$ cat config.mk
export PLATFORM = asap7
export DESIGN_NAME = cl_capture_ctrl
export DESIGN_NICKNAME = d
export VERILOG_FILES = /design/src/rtl/cl_pkg.sv /design/src/rtl/cl_msg_arb.sv /design/src/rtl/cl_capture_ctrl.sv
export SDC_FILE = /design/constraint.sdc
export NUM_CORES = 1
export LEC_CHECK = 0
export BUFFER_PORTS_ARGS = -buffer_cell BUFx2_ASAP7_75t_R
export CAP_MARGIN = 10
export CORE_ASPECT_RATIO = 1.4
export CORE_MARGIN = 0.75
export CORE_UTILIZATION = 45
export CORNER = BC
export CTS_CLUSTER_DIAMETER = 8
export DETAILED_ROUTE_END_ITERATION = 10
export PLACE_DENSITY = 0.81
export SETUP_SLACK_MARGIN = 10.0
export SLEW_MARGIN = 15
export SYNTH_ARGS = -nofsm -noshare
export SYNTH_HDL_FRONTEND = slang
export SYNTH_SLANG_ARGS = --single-unit
$ cat constraint.sdc
# times in ps, capacitances in fF
create_clock -name bus_clk -period 400 [get_ports bus_clk]
set_clock_uncertainty 15 [all_clocks]
set_input_delay 0 -clock bus_clk [delete_from_list [all_inputs] [get_ports bus_clk]]
set_output_delay 0 -clock bus_clk [all_outputs]
set_load 2 [all_outputs]
$ cat src/rtl/cl_pkg.sv
// -----------------------------------------------------------------------------
// cl_pkg
//
// Shared definitions for the Camera Link capture sequencer:
//   - frame-count field width and the derived opcode width of a PC command
//   - PC command opcodes and status-word result codes
//   - the sequencer state encoding
//   - a packed view of a PC command word and the status-word pack helper
// -----------------------------------------------------------------------------
package cl_pkg;

    // Width of the frame-count field carried in commands and status words.
    localparam int N_FRAME_SIZE = 20;

    // Everything above the frame-count field is the opcode.
    localparam int OPC_W = 32 - N_FRAME_SIZE;

    // PC command opcodes.
    localparam logic [OPC_W-1:0] OPC_CAPTURE     = OPC_W'(1);
    localparam logic [OPC_W-1:0] OPC_ABORT       = OPC_W'(2);
    localparam logic [OPC_W-1:0] OPC_STATUS      = OPC_W'(3);
    localparam logic [OPC_W-1:0] OPC_SET_TIMEOUT = OPC_W'(4);

    // Result codes carried in the status word.
    localparam logic [3:0] CODE_DONE         = 4'd1;
    localparam logic [3:0] CODE_TIMEOUT      = 4'd2;
    localparam logic [3:0] CODE_ABORTED      = 4'd3;
    localparam logic [3:0] CODE_STATUS_REPLY = 4'd4;
    localparam logic [3:0] CODE_BAD_CMD      = 4'd5;

    // Marker nibble in the top of every status word, so the PC can tell
    // status words apart from captured data on the shared channel.
    localparam logic [3:0] STATUS_TAG = 4'hF;

    // Sequencer states.
    typedef enum logic [1:0] {
        ST_IDLE   = 2'd0,
        ST_ISSUE  = 2'd1,
        ST_RUN    = 2'd2,
        ST_REPORT = 2'd3
    } cl_state_e;

    // Field view of a PC command word.
    typedef struct packed {
        logic [OPC_W-1:0]        opcode;
        logic [N_FRAME_SIZE-1:0] arg;
    } cl_cmd_t;

    // Status word layout: {tag, code, seq, n_frame}.
    function automatic logic [31:0] cl_pack_status(
        input logic [3:0]              code,
        input logic [3:0]              seq,
        input logic [N_FRAME_SIZE-1:0] n_frame
    );
        return {STATUS_TAG, code, seq, n_frame};
    endfunction

endpackage

$ cat src/rtl/cl_msg_arb.sv
// -----------------------------------------------------------------------------
// cl_msg_arb
//
// 2:1 arbiter for the single outbound FPGA message channel. While a status
// word is pending it owns the channel and the captured-data stream is held
// off; otherwise captured data flows straight through whenever the outbound
// FIFO has room.
//
// Handshake: a data word transfers on a clock edge where data_valid and
// data_ready are both high; data_ready never depends on data_valid. The
// outbound FIFO is written on every edge where fpga_msg_valid is high.
//
// Ports:
//   status_sel     in  1  status word pending (owns the channel)
//   status_word    in  32 status word to emit
//   data_msg       in  32 captured data word
//   data_valid     in  1  captured data word available
//   data_ready     out 1  captured data word accepted this cycle
//   fpga_msg_full  in  1  outbound FIFO full
//   fpga_msg       out 32 outbound word (zero when nothing is written)
//   fpga_msg_valid out 1  outbound write strobe
// -----------------------------------------------------------------------------
module cl_msg_arb (
    input  logic        status_sel,
    input  logic [31:0] status_word,
    input  logic [31:0] data_msg,
    input  logic        data_valid,
    output logic        data_ready,
    input  logic        fpga_msg_full,
    output logic [31:0] fpga_msg,
    output logic        fpga_msg_valid
);

    always_comb begin
        data_ready     = 1'b0;
        fpga_msg_valid = 1'b0;
        fpga_msg       = '0;
        if (status_sel) begin
            fpga_msg_valid = !fpga_msg_full;
            if (!fpga_msg_full) begin
                fpga_msg = status_word;
            end
        end else begin
            data_ready     = !fpga_msg_full;
            fpga_msg_valid = data_valid && !fpga_msg_full;
            // The bus shows zero whenever nothing is being written, which
            // keeps the outbound word quiet during reset and stalls.
            if (data_valid && !fpga_msg_full) begin
                fpga_msg = data_msg;
            end
        end
    end

endmodule

$ cat src/rtl/cl_capture_ctrl.sv
// -----------------------------------------------------------------------------
// cl_capture_ctrl
//
// Bus-side sequencer for the Camera Link capture path. Decodes PC command
// words, hands arm commands to the capture block, supervises each capture
// with a timeout and an abort, and reports the outcome as a status word on
// the outbound FPGA message channel, which it shares with captured data.
//
// Handshakes:
//   - PC command: pc_msg is consumed on the edge where pc_msg_ack is high.
//     The ack is registered, so it rises the cycle after pc_msg_pending is
//     sampled, and pending is only sampled while the ack is low, so one word
//     is never decoded twice.
//   - Capture arm: cap_cmd transfers on an edge where cap_cmd_valid and
//     cap_cmd_ack are both high; cap_cmd_valid drops the following cycle.
//   - Data stream: data_msg transfers on an edge with data_valid and
//     data_ready high (see cl_msg_arb).
//
// Ports:
//   bus_clk        in  1  sole clock
//   reset          in  1  synchronous, active-high
//   pc_msg_pending in  1  PC command word available
//   pc_msg         in  32 PC command word {opcode, argument}
//   pc_msg_ack     out 1  one-cycle pulse consuming pc_msg
//   cap_cmd_valid  out 1  arm request to the capture block
//   cap_cmd        out 32 arm word {12'h001, n_frame}, zero when idle
//   cap_cmd_ack    in  1  capture block accepted cap_cmd
//   cap_done       in  1  one-cycle pulse, capture finished
//   cap_abort      out 1  one-cycle pulse, capture block returns to standby
//   data_msg       in  32 captured data word
//   data_valid     in  1  captured data word available
//   data_ready     out 1  captured data word accepted
//   fpga_msg_full  in  1  outbound FIFO full
//   fpga_msg       out 32 outbound word
//   fpga_msg_valid out 1  outbound write strobe
//   busy           out 1  high in every state except IDLE
//   dbg_state      out 2  current sequencer state
// -----------------------------------------------------------------------------
module cl_capture_ctrl
    import cl_pkg::*;
#(
    parameter int                   TIMEOUT_W       = 24,
    parameter logic [TIMEOUT_W-1:0] TIMEOUT_DEFAULT = 24'hFF_FFFF
) (
    input  logic        bus_clk,
    input  logic        reset,
    input  logic        pc_msg_pending,
    input  logic [31:0] pc_msg,
    output logic        pc_msg_ack,
    output logic        cap_cmd_valid,
    output logic [31:0] cap_cmd,
    input  logic        cap_cmd_ack,
    input  logic        cap_done,
    output logic        cap_abort,
    input  logic [31:0] data_msg,
    input  logic        data_valid,
    output logic        data_ready,
    input  logic        fpga_msg_full,
    output logic [31:0] fpga_msg,
    output logic        fpga_msg_valid,
    output logic        busy,
    output cl_state_e   dbg_state
);

    // -------------------------------------------------------------------------
    // State
    // -------------------------------------------------------------------------
    cl_state_e               state_q,   state_d;
    logic                    ack_q,     ack_d;
    logic                    abort_q,   abort_d;
    logic [3:0]              seq_q,     seq_d;
    logic [N_FRAME_SIZE-1:0] n_frame_q, n_frame_d;
    logic [3:0]              code_q,    code_d;
    logic [TIMEOUT_W-1:0]    limit_q,   limit_d;
    logic [TIMEOUT_W-1:0]    cnt_q,     cnt_d;

    // -------------------------------------------------------------------------
    // Command decode
    // -------------------------------------------------------------------------
    cl_cmd_t cmd;
    logic    msg_take;
    logic    abort_req;
    logic    timed_out;

    assign cmd       = cl_cmd_t'(pc_msg);
    // A word still showing while its ack is high is the one being consumed.
    assign msg_take  = pc_msg_pending && !ack_q;
    assign abort_req = msg_take && (cmd.opcode == OPC_ABORT);
    // Compare before the increment so a limit of 0 fires on the first RUN
    // cycle.
    assign timed_out = (cnt_q >= limit_q);

    // -------------------------------------------------------------------------
    // Next-state logic
    // -------------------------------------------------------------------------
    always_comb begin
        state_d   = state_q;
        ack_d     = 1'b0;
        abort_d   = 1'b0;
        seq_d     = seq_q;
        n_frame_d = n_frame_q;
        code_d    = code_q;
        limit_d   = limit_q;
        cnt_d     = cnt_q;

        case (state_q)
            ST_IDLE: begin
                if (msg_take) begin
                    ack_d = 1'b1;
                    case (cmd.opcode)
                        OPC_CAPTURE: begin
                            if (cmd.arg != '0) begin
                                n_frame_d = cmd.arg;
                                seq_d     = seq_q + 4'd1;
                                state_d   = ST_ISSUE;
                            end else begin
                                // A zero-frame capture is refused; the
                                // previous frame count stays reported.
                                code_d  = CODE_BAD_CMD;
                                state_d = ST_REPORT;
                            end
                        end
                        OPC_ABORT: begin
                            // Nothing running: consumed with no effect.
                        end
                        OPC_STATUS: begin
                            code_d  = CODE_STATUS_REPLY;
                            state_d = ST_REPORT;
                        end
                        OPC_SET_TIMEOUT: begin
                            limit_d = TIMEOUT_W'(cmd.arg);
                        end
                        default: begin
                            code_d  = CODE_BAD_CMD;
                            state_d = ST_REPORT;
                        end
                    endcase
                end
            end

            ST_ISSUE: begin
                if (cap_cmd_ack) begin
                    cnt_d   = '0;
                    state_d = ST_RUN;
                end
            end

            ST_RUN: begin
                // Saturating count: a capture that outlives a wrap could
                // otherwise slip past the limit compare.
                if (cnt_q != {TIMEOUT_W{1'b1}}) begin
                    cnt_d = cnt_q + TIMEOUT_W'(1);
                end
                if (cap_done) begin
                    // Completion wins over a coincident timeout or abort:
                    // the capture really finished, and a pending ABORT is
                    // left for IDLE to consume harmlessly.
                    code_d  = CODE_DONE;
                    state_d = ST_REPORT;
                end else if (abort_req) begin
                    // Covers the abort-and-timeout case too: one ack, one
                    // cap_abort pulse, reported as ABORTED.
                    ack_d   = 1'b1;
                    abort_d = 1'b1;
                    code_d  = CODE_ABORTED;
                    state_d = ST_REPORT;
                end else if (timed_out) begin
                    abort_d = 1'b1;
                    code_d  = CODE_TIMEOUT;
                    state_d = ST_REPORT;
                end
            end

            ST_REPORT: begin
                // The arbiter writes the status word on this same cycle
                // whenever the outbound FIFO has room.
                if (!fpga_msg_full) begin
                    state_d = ST_IDLE;
                end
            end

            default: begin
                state_d = ST_IDLE;
            end
        endcase
    end

    // -------------------------------------------------------------------------
    // Registers
    // -------------------------------------------------------------------------
    always_ff @(posedge bus_clk) begin
        if (reset) begin
            state_q   <= ST_IDLE;
            ack_q     <= 1'b0;
            abort_q   <= 1'b0;
            seq_q     <= 4'd0;
            n_frame_q <= '0;
            code_q    <= 4'd0;
            limit_q   <= TIMEOUT_DEFAULT;
            cnt_q     <= '0;
        end else begin
            state_q   <= state_d;
            ack_q     <= ack_d;
            abort_q   <= abort_d;
            seq_q     <= seq_d;
            n_frame_q <= n_frame_d;
            code_q    <= code_d;
            limit_q   <= limit_d;
            cnt_q     <= cnt_d;
        end
    end

    // -------------------------------------------------------------------------
    // Outputs
    // -------------------------------------------------------------------------
    logic        status_sel;
    logic [31:0] status_word;

    assign pc_msg_ack    = ack_q;
    assign cap_abort     = abort_q;
    assign cap_cmd_valid = (state_q == ST_ISSUE);
    assign cap_cmd       = cap_cmd_valid ? {OPC_CAPTURE, n_frame_q} : '0;
    assign busy          = (state_q != ST_IDLE);
    assign dbg_state     = state_q;

    assign status_sel    = (state_q == ST_REPORT);
    assign status_word   = cl_pack_status(code_q, seq_q, n_frame_q);

    cl_msg_arb u_arb (
        .status_sel     (status_sel),
        .status_word    (status_word),
        .data_msg       (data_msg),
        .data_valid     (data_valid),
        .data_ready     (data_ready),
        .fpga_msg_full  (fpga_msg_full),
        .fpga_msg       (fpga_msg),
        .fpga_msg_valid (fpga_msg_valid)
    );

endmodule
# Word level (Yosys, flattened, before mapping)
# Index checks and enable logic that the tools add are counted.
totals:
  regBits: 80
  latch_bits: 0
  ramBits: 0
  romBits: 0
  inputBits: 71
  wordCells: 75
  memories: 0
classes:
  add_sub_neg: 2
  multipliers: 0
  div_mod_pow: 0
  magnitude_cmp: 1
  n_eq_ne: 15
  shifts: 0
  n_mux: 31
  bitwise: 1
  reduce_logical: 17
op_table:
  columns: ["op", "count"]
  rows:
  - ["$mux 32", 3]
  - ["$mux 24", 2]
  - ["$pmux 24 s2", 1]
  - ["$add 24x1->24 const B", 1]
  - ["$eq 12x2->1 const B", 2]
  - ["$ge 24x24->1", 1]
  - ["$ne 24x24->1 const B", 1]
  - ["$mux 21", 1]
  - ["$mux 4", 5]
  - ["$reduce_bool 20->1", 1]
  - ["$mux 2", 7]
  - ["$eq 12x1->1 const B", 1]
  - ["$eq 12x3->1 const B", 1]
  - ["$pmux 4 s3", 1]
  - ["$reduce_and 5->1", 2]
  - ["$ne 2x2->1 const B", 4]
  - ["$pmux 2 s4", 1]
  - ["$pmux 4 s2", 1]
  - ["$mux 1", 7]
  - ["$reduce_and 3->1", 2]
  - ["$reduce_bool 2->1", 3]
  - ["$add 4x1->4 const B", 1]
  - ["$eq 2x2->1 const B", 2]
  - ["$ne 4x4->1 const B", 1]
  - ["12 further kinds", 15]

# Logic depth before layout (Yosys ltp)
# Gate-level depths: netlist (run 1).
depth:
  ltp_word: 6
  ltp_mapped: 10

# By module
# From an unflattened synthesis (run 1), not the netlist that was laid out.
unflattened:
  cells_unflattened: 558
  hier_area_um2: 67.928
modules_own_cells:
  columns: ["module", "n_inst", "cells_per_inst", "area_each_um2", "seq_area_each_um2"]
  rows:
  - ["cl_capture_ctrl", 1, 510, 62.213, 22.162]
  - ["cl_msg_arb", 1, 48, 5.715, 0.000]

# Worst setup path after synthesis (run 1)
# No wires, ideal clock.
synth_timing:
  path_type: "reg-to-reg"
  from: "register cnt_q[0]"
  to: "register cnt_q[4]"
  setup_time_ps: 15.1
  t_arrival_ps: 296.1
  required_time_ps: 369.9
  slack_ps: 73.8
  stages_incl_launch_ff: 11
  period_less_slack_ps: 326.2
  path_cell_list: "DFFHQNx1 OR4x2 OR5x1 BUFx6f OR5x2 OA21x2 AOI21x1 AND2x4 BUFx12f AO21x1 OA21x2"
synth_via:
  elab_chain_len: 3
  word_cells_on_any_way: 6
  classes_between: "add/sub: 1; eq/ne: 2; mux: 2; reduce/logical: 1"
synth_rtl:
  columns: ["element", "line", "rtl"]
  rows:
  - ["from (decl)", "cl_capture_ctrl.sv:75", "logic [TIMEOUT_W-1:0] cnt_q, cnt_d;"]
  - ["from (signal assigned)", "cl_capture_ctrl.sv:209", "cnt_q <= cnt_d;"]
  - ["$add 24x1->24 / $ne 24x24->1 (equally long branches)", "cl_capture_ctrl.sv:152, cl_capture_ctrl.sv:151", null]
  - ["$mux 24 / $ne 2x2->1 (equally long branches)", null, null]
  - ["$pmux 24 s2 / $reduce_and 3->1 (equally long branches)", null, null]
# Parallel ways exist; a longest one is shown, timed or not. The select of a mux whose other input is x is not followed.
# A chain may end at the register's enable or synchronous reset.

# Final worst setup path (run 1)
layout_timing:
  from: "register cnt_q[0]"
  to: "register cnt_q[5]"
# The elaborated chain is that of the path after synthesis.

==> PnR_summary.wiki, run 1 <==
{| class="wikitable"
! Metric !! Value
|-
| Buffers added on ports || 131
|-
| Wire length on M2 || 541 um
|-
| Clock tree from TritonCTS || built
|-
| Synthesized area divided by synthesized cell count || 0.119 um^2
|-
| Post-CTS clock slew at the launch and capture registers of the worst setup and hold paths || 20 ps
|-
| Logic gate share of total power || 35.8%
|-
| Overflow left after global routing || 0
|-
| Remaining DRCs || 0
|-
| Power density normalized to cell area || 10200 mW/mm^2
|-
| Die Outline Area || 189 um^2
|-
| Detail-routed net length per standard cell || 1.98 um
|-
| Critical path's top delay family || simple AND/OR/NAND/NOR gates
|-
| Floorplan die height || 16.0 um
|-
| Headroom to the max-slew limit || 53.5%
|-
| Bufs on Longest Clock Path || 2
|-
| Number of warnings printed during yosys synthesis || 1
|-
| Clock network fraction of design power || 27.8%
|-
| Peak supply drop || 4180 uV
|-
| Area after DPL || 77.2 um^2
|-
| Fraction of final layout cells sized beyond drive strength 1 || 49.9%
|-
| Startpoint types || register
|-
| Gate count of the mapped netlist || 566
|-
| Estimated wirelength of the detail-placed design || 1210 um
|-
| Total clock buffers created by CTS || 9
|-
| Portion of the post-synthesis area used by sequential elements || 32.8%
|-
| Routed vias/inst || 7.15
|-
| Hold Path Class || in -> reg
|-
| Number of clock sinks || 76
|-
| Final Critical Period || 344 ps
|-
| Number of DRC markers in iteration 0 || 143
|-
| Total core area || 148 um^2
|-
| WP data required || 428 ps
|-
| Int Pwr || 0.583 mW
|-
| Overall global routing resource usage || 11.7%
|-
| Count of max-cap constraint violations || 0
|-
| Maximum number of pins on one net before global-route repair || 34
|-
| Final number of hold-violating endpoints || 0
|-
| Detailed Route WL || 1810 um
|-
| Global-route wire length before repair || 2910 um
|-
| Max Transition Viols Final || 0
|-
| Layout-stage area growth over the synthesis result || 32.5%
|-
| Flops & latches, synth || 76
|-
| Buffers and inverters on the worst path || 0
|-
| Post-route setup TNS || 0 ps
|-
| Leakage power figure || 58.9 nW
|-
| Post-layout util || 60.6%
|-
| Final worst hold slack || 2.04 ps
|-
| Kind of end point of the critical path || register
|-
| Count of H-tree levels built during CTS || 3
|-
| Proportion of total power due to net switching || 35.9%
|-
| Count of nets after finishing || 872
|-
| Largest fanout of any net on the critical path || 12
|-
| Top routing layer in use || M5
|-
| Clock Tree Root || BUFx4_ASAP7_75t_R
|-
| Routed length on M3 || 970 um
|-
| Initial DRT Pass Iterations || 4
|-
| Placer congestion estimate || 0.600
|-
| Number of resized instances in the post-cts repair step || 0
|-
| Delay of the slowest cell on the worst path || 55 ps
|-
| Number of failing setup endpoints in the final timing report || 0
|-
| Data arrival, critical path || 371 ps
|-
| Cell chain of the critical path || OR4x2, OR5x1, OR5x2, OA21x2, AOI21x1, AND2x4, AO21x1, AO32x1
|-
| Power dissipated by switching net loads || 0.327 mW
|-
| Detailed-route via count || 6520
|-
| Netlist cell types || 38
|-
| Site Rows || 53
|-
| Actual slew at the worst max-slew pin || 149 ps
|-
| Slowest CP cell || OR5x1_ASAP7_75t_R
|-
| Synth Cell Area || 67.5 um^2
|-
| Top-level I/O count || 143
|-
| Achievable clock frequency || 2.91 GHz
|-
| Most instantiated flip-flop cell in the synthesis netlist || DFFHQNx1_ASAP7_75t_R
|-
| Die Width || 11.9 um
|-
| Vias in the first global route || 6392
|-
| Remaining antenna violation count after routing || 0
|-
| Initial standard-cell utilization of the core || 45.7%
|-
| Ratio of final minimum period to clock period || 86.0%
|-
| Clock insertion delay at the later pin of the skew report || 49 ps
|-
| Antenna diode count || 0
|-
| Sequential share of power || 36.5%
|-
| Status || complete, no violations
|-
| Share of flip-flops with an asynchronous set or reset after synthesis || 0%
|-
| Wire length on M4 || 184 um
|-
| Unrepaired setup endpoints after global routing || false
|-
| Area of all placed cells without fillers || 89.4 um^2
|-
| Class of the most critical setup path || reg -> reg
|}
## cell usage in the layout (no fill, tap or decap), drive strengths merged, types with 3 or more instances in the layout
| master | n |
|---|---|
| DFFHQN | 76 |
| OR3 | 18 |
| OR2 | 34 |
| OA22 | 3 |
| OA21 | 20 |
| OR4 | 15 |
| AND3 | 29 |
| AOI21 | 7 |
| INV | 65 |
| AO22 | 7 |
| OR5 | 10 |
| AO32 | 34 |
| AO21 | 65 |
| TIELO | 11 |
| CKINVDC | 3 |
| BUF | 275 |
| OA211 | 25 |
| AND4 | 5 |
| NAND2 | 34 |
| NOR2 | 14 |
| AO221 | 3 |
| XNOR2 | 15 |
| OAI21 | 11 |
| AND2 | 17 |
## stage by stage
step	setup WS, ps	instances	power [mW]
global placement	63.4	769	0.633
finish	56.0	912	0.911
CTS	61.5	912	0.903
detailed placement	58.3	769	0.639
floorplan	73.8	576	0.592
global route	50.8	912	0.932
## sequential cells by signal, indices dropped and copies added, names as in the netlist
| name | count |
|---|---|
| cap_abort | 1 |
| seq_q | 4 |
| dbg_state | 2 |
| pc_msg_ack | 1 |
| n_frame_q | 20 |
| code_q | 3 |
| limit_q | 21 |
| cnt_q | 24 |
## repair_timing
action,CTS,global route
endpoints found under the hold margin,63,0
setup buffers,0,0
hold buffers,127,0
## cells by family (layout without fill, tap and decap cells)
kind of cell	after synthesis	after routing	synth area share, %
buffers and inverters	113	343	9.89
DFF	76	76	32.8
adders and majority gates	2	2	0.389
and+or+nand+nor	179	179	24.4
xor gates and xnor gates	15	15	3.56
other	1	11	0.0648
AOI/OAI and AO/OA	180	180	28.9
## synth_stat cells (2+ instances only)
cell / instances / area share (%)
AO32x1_ASAP7_75t_R: 34 / 5.9
OA22x2_ASAP7_75t_R: 3 / 0.65
OA21x2_ASAP7_75t_R: 20 / 3.0
AND4x1_ASAP7_75t_R: 5 / 0.76
AND2x2_ASAP7_75t_R: 16 / 2.1
OAI21x1_ASAP7_75t_R: 11 / 1.9
OR5x1_ASAP7_75t_R: 9 / 1.6
OA211x2_ASAP7_75t_R: 25 / 4.3
AND3x1_ASAP7_75t_R: 29 / 3.8
NOR2x1_ASAP7_75t_R: 14 / 1.8
OR2x2_ASAP7_75t_R: 34 / 4.4
NAND2x1_ASAP7_75t_R: 34 / 4.4
OR3x1_ASAP7_75t_R: 18 / 2.3
AO21x1_ASAP7_75t_R: 64 / 8.3
AO22x1_ASAP7_75t_R: 7 / 1.4
MAJx2_ASAP7_75t_R: 2 / 0.39
AO221x1_ASAP7_75t_R: 3 / 0.65
INVx1_ASAP7_75t_R: 63 / 4.1
AND5x1_ASAP7_75t_R: 2 / 0.35
AOI21x1_ASAP7_75t_R: 7 / 1.2
OR4x1_ASAP7_75t_R: 14 / 2.1
DFFHQNx1_ASAP7_75t_R: 76 / 33
BUFx2_ASAP7_75t_R: 47 / 5.1
XNOR2x2_ASAP7_75t_R: 15 / 3.6
## worst reg2reg max path: stages (launching register included)
cell,delay (ps)
DFFHQNx1_ASAP7_75t_R,52
OR4x2_ASAP7_75t_R,44
OR5x1_ASAP7_75t_R,56
OR5x2_ASAP7_75t_R,54
OA21x2_ASAP7_75t_R,30
AOI21x1_ASAP7_75t_R,27
AND2x4_ASAP7_75t_R,27
AO21x1_ASAP7_75t_R,17
AO32x1_ASAP7_75t_R,18
## metal layers
metal	up-vias	global-route usage, %
M1	2469	-
M2	3355	22.4
M3	557	25.7
M4	139	3.25
M5	0	5.33
M6	0	0
M7	-	0
## final cells by class
| type | instances | area [um^2] |
|---|---|---|
| Clock buffer | 11 | 1.79 |
| Clock inverter | 5 | 1.14 |
| Fill cell | 658 | 58.2 |
| Inverter | 63 | 2.76 |
| Multi-Input combinational cell | 376 | 38.6 |
| Sequential cell | 76 | 22.2 |
| Tap cell | 106 | 3.09 |
| Tie cell | 11 | 0.481 |
| Timing Repair Buffer | 264 | 19.4 |
## worst paths after layout
| check | start | endpoint | slack (ps) | depth (start not counted) |
|---|---|---|---|---|
| worst max register to register | cnt_q[0]$_SDFFE_PP0P_ | cnt_q[5]$_SDFFE_PP0P_ | 56 | 8 |
| worst min-delay path | pc_msg[11] | limit_q[11]$_SDFFE_PP1P_ | 2 | 6 |
| worst min register to register | seq_q[2]$_SDFFE_PP0P_ | seq_q[3]$_SDFFE_PP0P_ | 31 | 2 |
| worst max-delay path | cnt_q[0]$_SDFFE_PP0P_ | cnt_q[5]$_SDFFE_PP0P_ | 56 | 8 |
## power by group through the flow
| stage | sequential (mW) | combinational (mW) | clock, mW |
|---|---|---|---|
| floorplan | 0.335 | 0.256 | 0 |
| global placement | 0.344 | 0.290 | 0 |
| detailed placement | 0.344 | 0.295 | 0 |
| CTS | 0.332 | 0.320 | 0.252 |
| global route | 0.334 | 0.337 | 0.261 |
| finish | 0.332 | 0.326 | 0.253 |
Power figures use the tool's default switching activity.
==> inputs of run 2 (changes only) <==
CORE_MARGIN = default   (was 0.75)
CORE_UTILIZATION = 54   (was 45)
PLACE_DENSITY = 0.92   (was 0.81)
SLEW_MARGIN = default   (was 15)
==> PnR_summary.wiki, run 2 (synthesized netlist as in run 1, its figures left out) <==
{| class="wikitable"
! Metric !! Value
|-
| Count of max-cap constraint violations || 0 (unchanged)
|-
| Highest-count cells in the layout ignoring fill and taps || BUFx2_ASAP7_75t_R (251), DFFHQNx1_ASAP7_75t_R (76), AO21x1_ASAP7_75t_R (64)
|-
| Unrepaired setup endpoints after global routing || false
|-
| Remaining antenna violation count after routing || 0 (unchanged)
|-
| Achievable clock frequency || 2.88 GHz (-0.95%)
|-
| Routed vias/inst || 7.70 (+7.7%)
|-
| Number of DRC markers in iteration 0 || 114 (-20%)
|-
| Clock tree from TritonCTS || built
|-
| Registers with the most flip-flops || cnt_q: 24 flops, limit_q: 21 flops, n_frame_q: 20 flops
|-
| Worst Reg2Reg Path Length in Cells || 8 (unchanged)
|-
| Ratio of final minimum period to clock period || 86.8% (+0.83 points)
|-
| Slowest CP cell || OR5x1_ASAP7_75t_R
|-
| Reg-to-reg slack, setup || 53 ps (-3 ps)
|-
| WP data required || 425 ps (-3 ps)
|-
| Antenna diode count || 0 (unchanged)
|-
| Data arrival, critical path || 372 ps (about the same)
|-
| Last element of the critical path || cnt_q[5]$_SDFFE_PP0P_
|-
| Largest fanout of any net on the critical path || 12 (unchanged)
|-
| Maximum number of pins on one net before global-route repair || 42 (+24%)
|-
| Area of all placed cells without fillers || 88.0 um^2 (-1.6%)
|-
| Clock insertion delay at the later pin of the skew report || 47 ps (-2 ps)
|-
| Fraction of final layout cells sized beyond drive strength 1 || 49.4% (-0.50 points)
|-
| Filler cells || 398 (-40%)
|-
| Headroom to the max-slew limit || 52.7% (-0.82 points)
|-
| Levels on crit path || 8 (unchanged)
|-
| Die Width || 11.4 um (-3.4%)
|-
| Actual slew at the worst max-slew pin || 151 ps (+2.61 ps)
|-
| Die Outline Area || 174 um^2 (-8.0%)
|-
| Critical path startpoint || cnt_q[0]$_SDFFE_PP0P_
|-
| Endpoint of the lowest-slack register-to-register path || cnt_q[5]$_SDFFE_PP0P_
|-
| Initial DRT Pass Iterations || 4 (unchanged)
|-
| Layout-stage area growth over the synthesis result || 30.4%
|-
| Post-route setup TNS || 0 ps (unchanged)
|-
| Placer congestion estimate || 0.615 (+2.4%)
|-
| Count of H-tree levels built during CTS || 3 (unchanged)
|-
| Critical path's top delay family || simple AND/OR/NAND/NOR gates
|-
| Clock Tree Root || BUFx4_ASAP7_75t_R
|-
| Final number of hold-violating endpoints || 0 (unchanged)
|-
| Status || complete, no violations
|-
| Final Critical Period || 347 ps (+3.31 ps)
|-
| Worst setup slack before clock tree synthesis || 57.7 ps (-0.602 ps)
|-
| Floorplan die height || 15.2 um (-4.8%)
|-
| Area after DPL || 76.9 um^2 (-0.45%)
|-
| Detailed-route via count || 6886 (+5.6%)
|-
| Register ranked first by flip-flop count || cnt_q
|-
| Startpoint types || register
|-
| Estimated wirelength of the detail-placed design || 1230 um (+1.8%)
|-
| Hold Path Class || in -> reg
|-
| Class of the most critical setup path || reg -> reg
|-
| Total clock buffers created by CTS || 9 (unchanged)
|-
| Site Rows || 48 (-9.4%)
|-
| Power density normalized to cell area || 10500 mW/mm^2 (+3.1%)
|-
| Total core area || 122 um^2 (-17%)
|-
| Initial standard-cell utilization of the core || 55.4% (+9.7 points)
|-
| Max Transition Viols Final || 0 (unchanged)
|-
| Peak supply drop || 4800 uV (+15%)
|-
| Buffers and inverters on the worst path || 0 (unchanged)
|-
| Wire length on M2 || 569 um (+5.2%)
|-
| Routed length on M3 || 1130 um (+16%)
|-
| Number of failing setup endpoints in the final timing report || 0 (unchanged)
|-
| Number of buffers inserted by post-CTS setup repair || 0 (unchanged)
|-
| Detailed Route WL || 2100 um (+16%)
|-
| Leakage power figure || 58.9 nW (about the same)
|-
| Flip-flop count of the largest register after layout || 24 (unchanged)
|-
| Most common library cell in the layout ignoring fill and taps || BUFx2_ASAP7_75t_R
|-
| Overflow left after global routing || 0 (unchanged)
|-
| Cell chain of the critical path || OR4x2, OR5x1, OR5x2, OA21x2, AOI21x1, AND2x4, AO21x1, AO32x1
|-
| Worst flop-to-flop path startpoint || cnt_q[0]$_SDFFE_PP0P_
|-
| Top-level I/O count || 143 (unchanged)
|-
| Delay of the slowest cell on the worst path || 55 ps (about the same)
|-
| Global-route wire length before repair || 3220 um (+11%)
|-
| Overall global routing resource usage || 14.2% (+2.5 points)
|-
| Remaining DRCs || 0 (unchanged)
|-
| Kind of end point of the critical path || register
|-
| Bufs on Longest Clock Path || 2 (unchanged)
|-
| Number of clock sinks || 76 (unchanged)
|-
| Wire length on M4 || 263 um (+43%)
|-
| Setup ws final || 52.7 ps (-3.31 ps)
|-
| Post-CTS clock slew at the launch and capture registers of the worst setup and hold paths || 18 ps (-2 ps)
|-
| Vias in the first global route || 6552 (+2.5%)
|-
| Detail-routed net length per standard cell || 2.35 um (+18%)
|-
| Buffers added on ports || 131 (unchanged)
|-
| Count of nets after finishing || 864 (-0.92%)
|}
[run 2: power by group]
group | internal (mW) | switching, mW | total [mW]
clock network | 0.158 | 0.107 | 0.265
registers | 0.312 | 0.0213 | 0.333
logic | 0.138 | 0.188 | 0.326
[run 2: worst min path at each step]
stage | end | depth (start not counted) | start | slack [ps]
floorplan | n_frame_q[0]$_SDFFE_PP0P_ | 1 | pc_msg[0] | -4
global route | code_q[0]$_SDFFE_PP0P_ | 6 | pc_msg[20] | 3
CTS | code_q[0]$_SDFFE_PP0P_ | 6 | pc_msg[20] | 2
global placement | n_frame_q[16]$_SDFFE_PP0P_ | 2 | pc_msg[16] | 9
finish | code_q[0]$_SDFFE_PP0P_ | 6 | pc_msg[20] | 4
detailed placement | n_frame_q[16]$_SDFFE_PP0P_ | 2 | pc_msg[16] | 10
[run 2: timing repair]
action / CTS / global route
hold endpoints to repair: 63 / 0
hold buffers: 119 / 0
resized for setup: 0 / 0
[run 2: area by class of cell]
| class | instances | area [um^2] | area share [%] |
|---|---|---|---|
| tie | 11 | 0.481 | 0.547 |
| inverter | 63 | 2.76 | 3.13 |
| clock buffer | 16 | 2.45 | 2.78 |
| tap | 96 | 2.80 | 3.18 |
| multi-input combinational | 376 | 38.6 | 43.9 |
| timing repair buffer | 256 | 18.7 | 21.3 |
| sequential | 76 | 22.2 | 25.2 |
[run 2: worst register-to-register path, delay by kind of cell, from the launching register on]
kind | cells | stage delay (ps)
flops | 1 | 51
compound gates | 4 | 92
simple gates | 4 | 182
[run 2: metrics by stage]
stage / total power [mW] / utilization [%] / hold WS, ps / instances
finish: 0.924 / 72.3 / 3.99 / 894
global route: 0.935 / 72.3 / 2.80 / 894
CTS: 0.907 / 72.3 / 1.56 / 894
detailed placement: 0.638 / 63.1 / 9.57 / 759
global placement: 0.632 / 63.1 / 9.45 / 759
floorplan: 0.592 / - / -3.92 / 576
[run 2: metal layers]
| metal | track usage (%) | share of wire (%) | vias up |
|---|---|---|---|
| M7 | 0 | 0.048 | - |
| M3 | 32.7 | 54 | 778 |
| M2 | 25.2 | 27 | 3509 |
| M6 | 0 | 0 | 2 |
| M4 | 4.18 | 13 | 142 |
| M5 | 6.50 | 6.4 | 2 |
| M1 | - | - | 2453 |
==> inputs of run 3 (changes only) <==
CORE_UTILIZATION = 55   (was 54)
PLACE_DENSITY = 0.93   (was 0.92)
clock period = 450 ps   (was 400 ps; I/O delays follow)
==> PnR_summary.wiki, run 3 (synthesized netlist as in run 1, its figures left out) <==
{| class="wikitable"
! Metric !! Value
|-
| Endpoint of the lowest-slack register-to-register path || seq_q[3]$_SDFFE_PP0P_
|-
| Leakage power figure || 57.8 nW (-2.0%)
|-
| Final standard cell count with taps included and fillers excluded || 885 (-1.0%)
|-
| Critical path startpoint || dbg_state[1]$_SDFFE_PP0P_
|-
| Worst flop-to-flop path startpoint || dbg_state[1]$_SDFFE_PP0P_
|-
| Status || complete, no violations
|-
| Power density normalized to cell area || 9660 mW/mm^2 (-8.0%)
|-
| Final Critical Period || 371 ps (+23.4 ps)
|-
| Number of clock sinks || 76 (unchanged)
|-
| Achievable clock frequency || 2.70 GHz (-6.3%)
|-
| Highest-count cells in the layout ignoring fill and taps || BUFx2_ASAP7_75t_R (245), DFFHQNx1_ASAP7_75t_R (76), AO21x1_ASAP7_75t_R (64)
|-
| Initial DRT Pass Iterations || 4 (unchanged)
|-
| Maximum number of pins on one net before global-route repair || 42 (unchanged)
|-
| Number of resized instances in the post-cts repair step || 0 (unchanged)
|-
| Count of H-tree levels built during CTS || 3 (unchanged)
|-
| Routed vias/inst || 7.93 (+3.0%)
|-
| Final worst hold slack || 1.34 ps (-2.65 ps)
|-
| Number of buffers inserted by post-CTS setup repair || 0 (unchanged)
|-
| Count of nets after finishing || 855 (-1.0%)
|-
| Peak supply drop || 3920 uV (-18%)
|-
| Placer congestion estimate || 0.595 (-3.2%)
|-
| Reg-to-reg slack, setup || 79 ps (+27 ps)
|-
| Global-route wire length before repair || 3360 um (+4.4%)
|-
| Clock tree from TritonCTS || built
|-
| Register ranked first by flip-flop count || cnt_q
|-
| Data arrival, critical path || 397 ps (+25 ps)
|-
| Startpoint types || register
|-
| Detail-routed net length per standard cell || 2.53 um (+7.9%)
|-
| Buffers added on ports || 131 (unchanged)
|-
| Antenna diode count || 0 (unchanged)
|-
| Largest fanout of any net on the critical path || 31 (+19)
|-
| Most common library cell in the layout ignoring fill and taps || BUFx2_ASAP7_75t_R
|-
| Total clock buffers created by CTS || 9 (unchanged)
|-
| Headroom to the max-slew limit || 40.8% (-12 points)
|-
| Kind of end point of the critical path || register
|-
| Ratio of final minimum period to clock period || 82.4% (-4.4 points)
|-
| Actual slew at the worst max-slew pin || 189 ps (+38.0 ps)
|-
| Floorplan die height || 15.1 um (-0.79%)
|-
| Area after DPL || 76.5 um^2 (-0.46%)
|-
| Layout-stage area growth over the synthesis result || 30.3% (about the same)
|-
| Remaining antenna violation count after routing || 0 (unchanged)
|-
| Area of all placed cells without fillers || 87.9 um^2 (about the same)
|-
| Last element of the critical path || seq_q[3]$_SDFFE_PP0P_
|-
| Clock Tree Root || BUFx4_ASAP7_75t_R
|-
| Detailed-route via count || 7020 (+1.9%)
|-
| Bufs on Longest Clock Path || 2 (unchanged)
|-
| Remaining DRCs || 0 (unchanged)
|-
| Worst Reg2Reg Path Length in Cells || 9 (+1)
|-
| Registers with the most flip-flops || cnt_q: 24 flops, limit_q: 21 flops, n_frame_q: 20 flops
|-
| Max Transition Viols Final || 0 (unchanged)
|-
| Placed Instances || 755 (-0.53%)
|-
| Estimated wirelength of the detail-placed design || 1260 um (+2.5%)
|-
| Final number of hold-violating endpoints || 0 (unchanged)
|-
| Class of the most critical setup path || reg -> reg
|-
| Site Rows || 48 (unchanged)
|-
| Die Width || 11.4 um (-0.75%)
|-
| Die Outline Area || 172 um^2 (-1.5%)
|-
| Hold Path Class || in -> reg
|-
| Initial standard-cell utilization of the core || 56.1% (+0.64 points)
|-
| Fraction of final layout cells sized beyond drive strength 1 || 48.8% (-0.58 points)
|-
| Flip-flop count of the largest register after layout || 24 (unchanged)
|-
| Overall global routing resource usage || 15.6% (+1.4 points)
|-
| WP data required || 476 ps (+52 ps)
|-
| Count of max-cap constraint violations || 0 (unchanged)
|-
| Detailed Route WL || 2240 um (+6.8%)
|-
| Post-route setup TNS || 0 ps (unchanged)
|-
| Unrepaired setup endpoints after global routing || false
|-
| Clock insertion delay at the later pin of the skew report || 51 ps (+3 ps)
|-
| Top-level I/O count || 143 (unchanged)
|-
| Number of DRC markers in iteration 0 || 207 (+82%)
|-
| Number of failing setup endpoints in the final timing report || 0 (unchanged)
|-
| Post-CTS clock slew at the launch and capture registers of the worst setup and hold paths || 21 ps (+2 ps)
|-
| Overflow left after global routing || 0 (unchanged)
|-
| Vias in the first global route || 6590 (+0.58%)
|-
| Total core area || 120 um^2 (-1.1%)
|}
-- run 3: cell count changes in the layout (fill, tap and decap cells not counted), sizes merged --
cell,previous run,this run
BUF,272,259
CKINVDC,0,2
INV,63,65
-- run 3: per-stage QoR --
step / setup slack (ps) / total power, mW / utilization [%]
2_1_floorplan: 124 / 0.526 / -
3_3_place_gp: 102 / 0.561 / 63.6
3_5_place_dp: 96.8 / 0.567 / 63.6
4_1_cts: 97.6 / 0.829 / 72.9
5_1_grt: 76.8 / 0.858 / 73.0
6_report: 79.3 / 0.849 / 73.0
-- run 3: worst min-delay path by stage --
| stage | startpoint | end | slack (ps) | depth (start not counted) |
|---|---|---|---|---|
| after floorplan | pc_msg[0] | n_frame_q[0]$_SDFFE_PP0P_ | -4 | 1 |
| after global placement | pc_msg[10] | n_frame_q[10]$_SDFFE_PP0P_ | 9 | 2 |
| after detailed placement | pc_msg[8] | n_frame_q[8]$_SDFFE_PP0P_ | 9 | 2 |
| after CTS | pc_msg[11] | limit_q[11]$_SDFFE_PP1P_ | 0.02 | 6 |
| after global routing | pc_msg[6] | limit_q[6]$_SDFFE_PP1P_ | 0.8 | 6 |
| final | pc_msg[16] | limit_q[16]$_SDFFE_PP1P_ | 1 | 6 |
-- run 3: repair_timing --
| action | in CTS | in global routing |
|---|---|---|
| setup endpoints to repair | 0 | 0 |
| hold buffers | 112 | 2 |
| hold endpoints to repair | 63 | 2 |
-- run 3: power by group --
group / total, mW / internal, mW / switching, mW
registers: 0.295 / 0.277 / 0.0188
logic: 0.295 / 0.123 / 0.172
clock network: 0.259 / 0.144 / 0.115
-- run 3: critical path, cell delays in order, from the launching register on --
cell and delay [ps]:
DFFHQNx1_ASAP7_75t_R 38, BUFx3_ASAP7_75t_R 34, NAND2x1_ASAP7_75t_R 17, OR2x2_ASAP7_75t_R 23
INVx1_ASAP7_75t_R 7, AND4x1_ASAP7_75t_R 67, NAND2x1_ASAP7_75t_R 71, OR3x1_ASAP7_75t_R 42
OR4x1_ASAP7_75t_R 32, OAI21x1_ASAP7_75t_R 7
-- run 3: area by class of cell --
type | count | area (um^2)
sequential | 76 | 22.2
timing repair buffer | 247 | 18.0
clock inverter | 4 | 0.860
tap | 96 | 2.80
inverter | 63 | 2.76
tie | 11 | 0.481
clock buffer | 12 | 2.23
multi-input combinational | 376 | 38.6
fill | 403 | 32.4
-- run 3: routing by layer --
| layer | vias to the layer above | global-route usage [%] | wire [um] |
|---|---|---|---|
| M1 | 2435 | - | - |
| M6 | 0 | 0 | 0 |
| M2 | 3515 | 27.8 | 578 |
| M7 | - | 0 | 0 |
| M3 | 885 | 35.0 | 1200 |
| M5 | 2 | 7.81 | 168 |
| M4 | 183 | 4.57 | 291 |
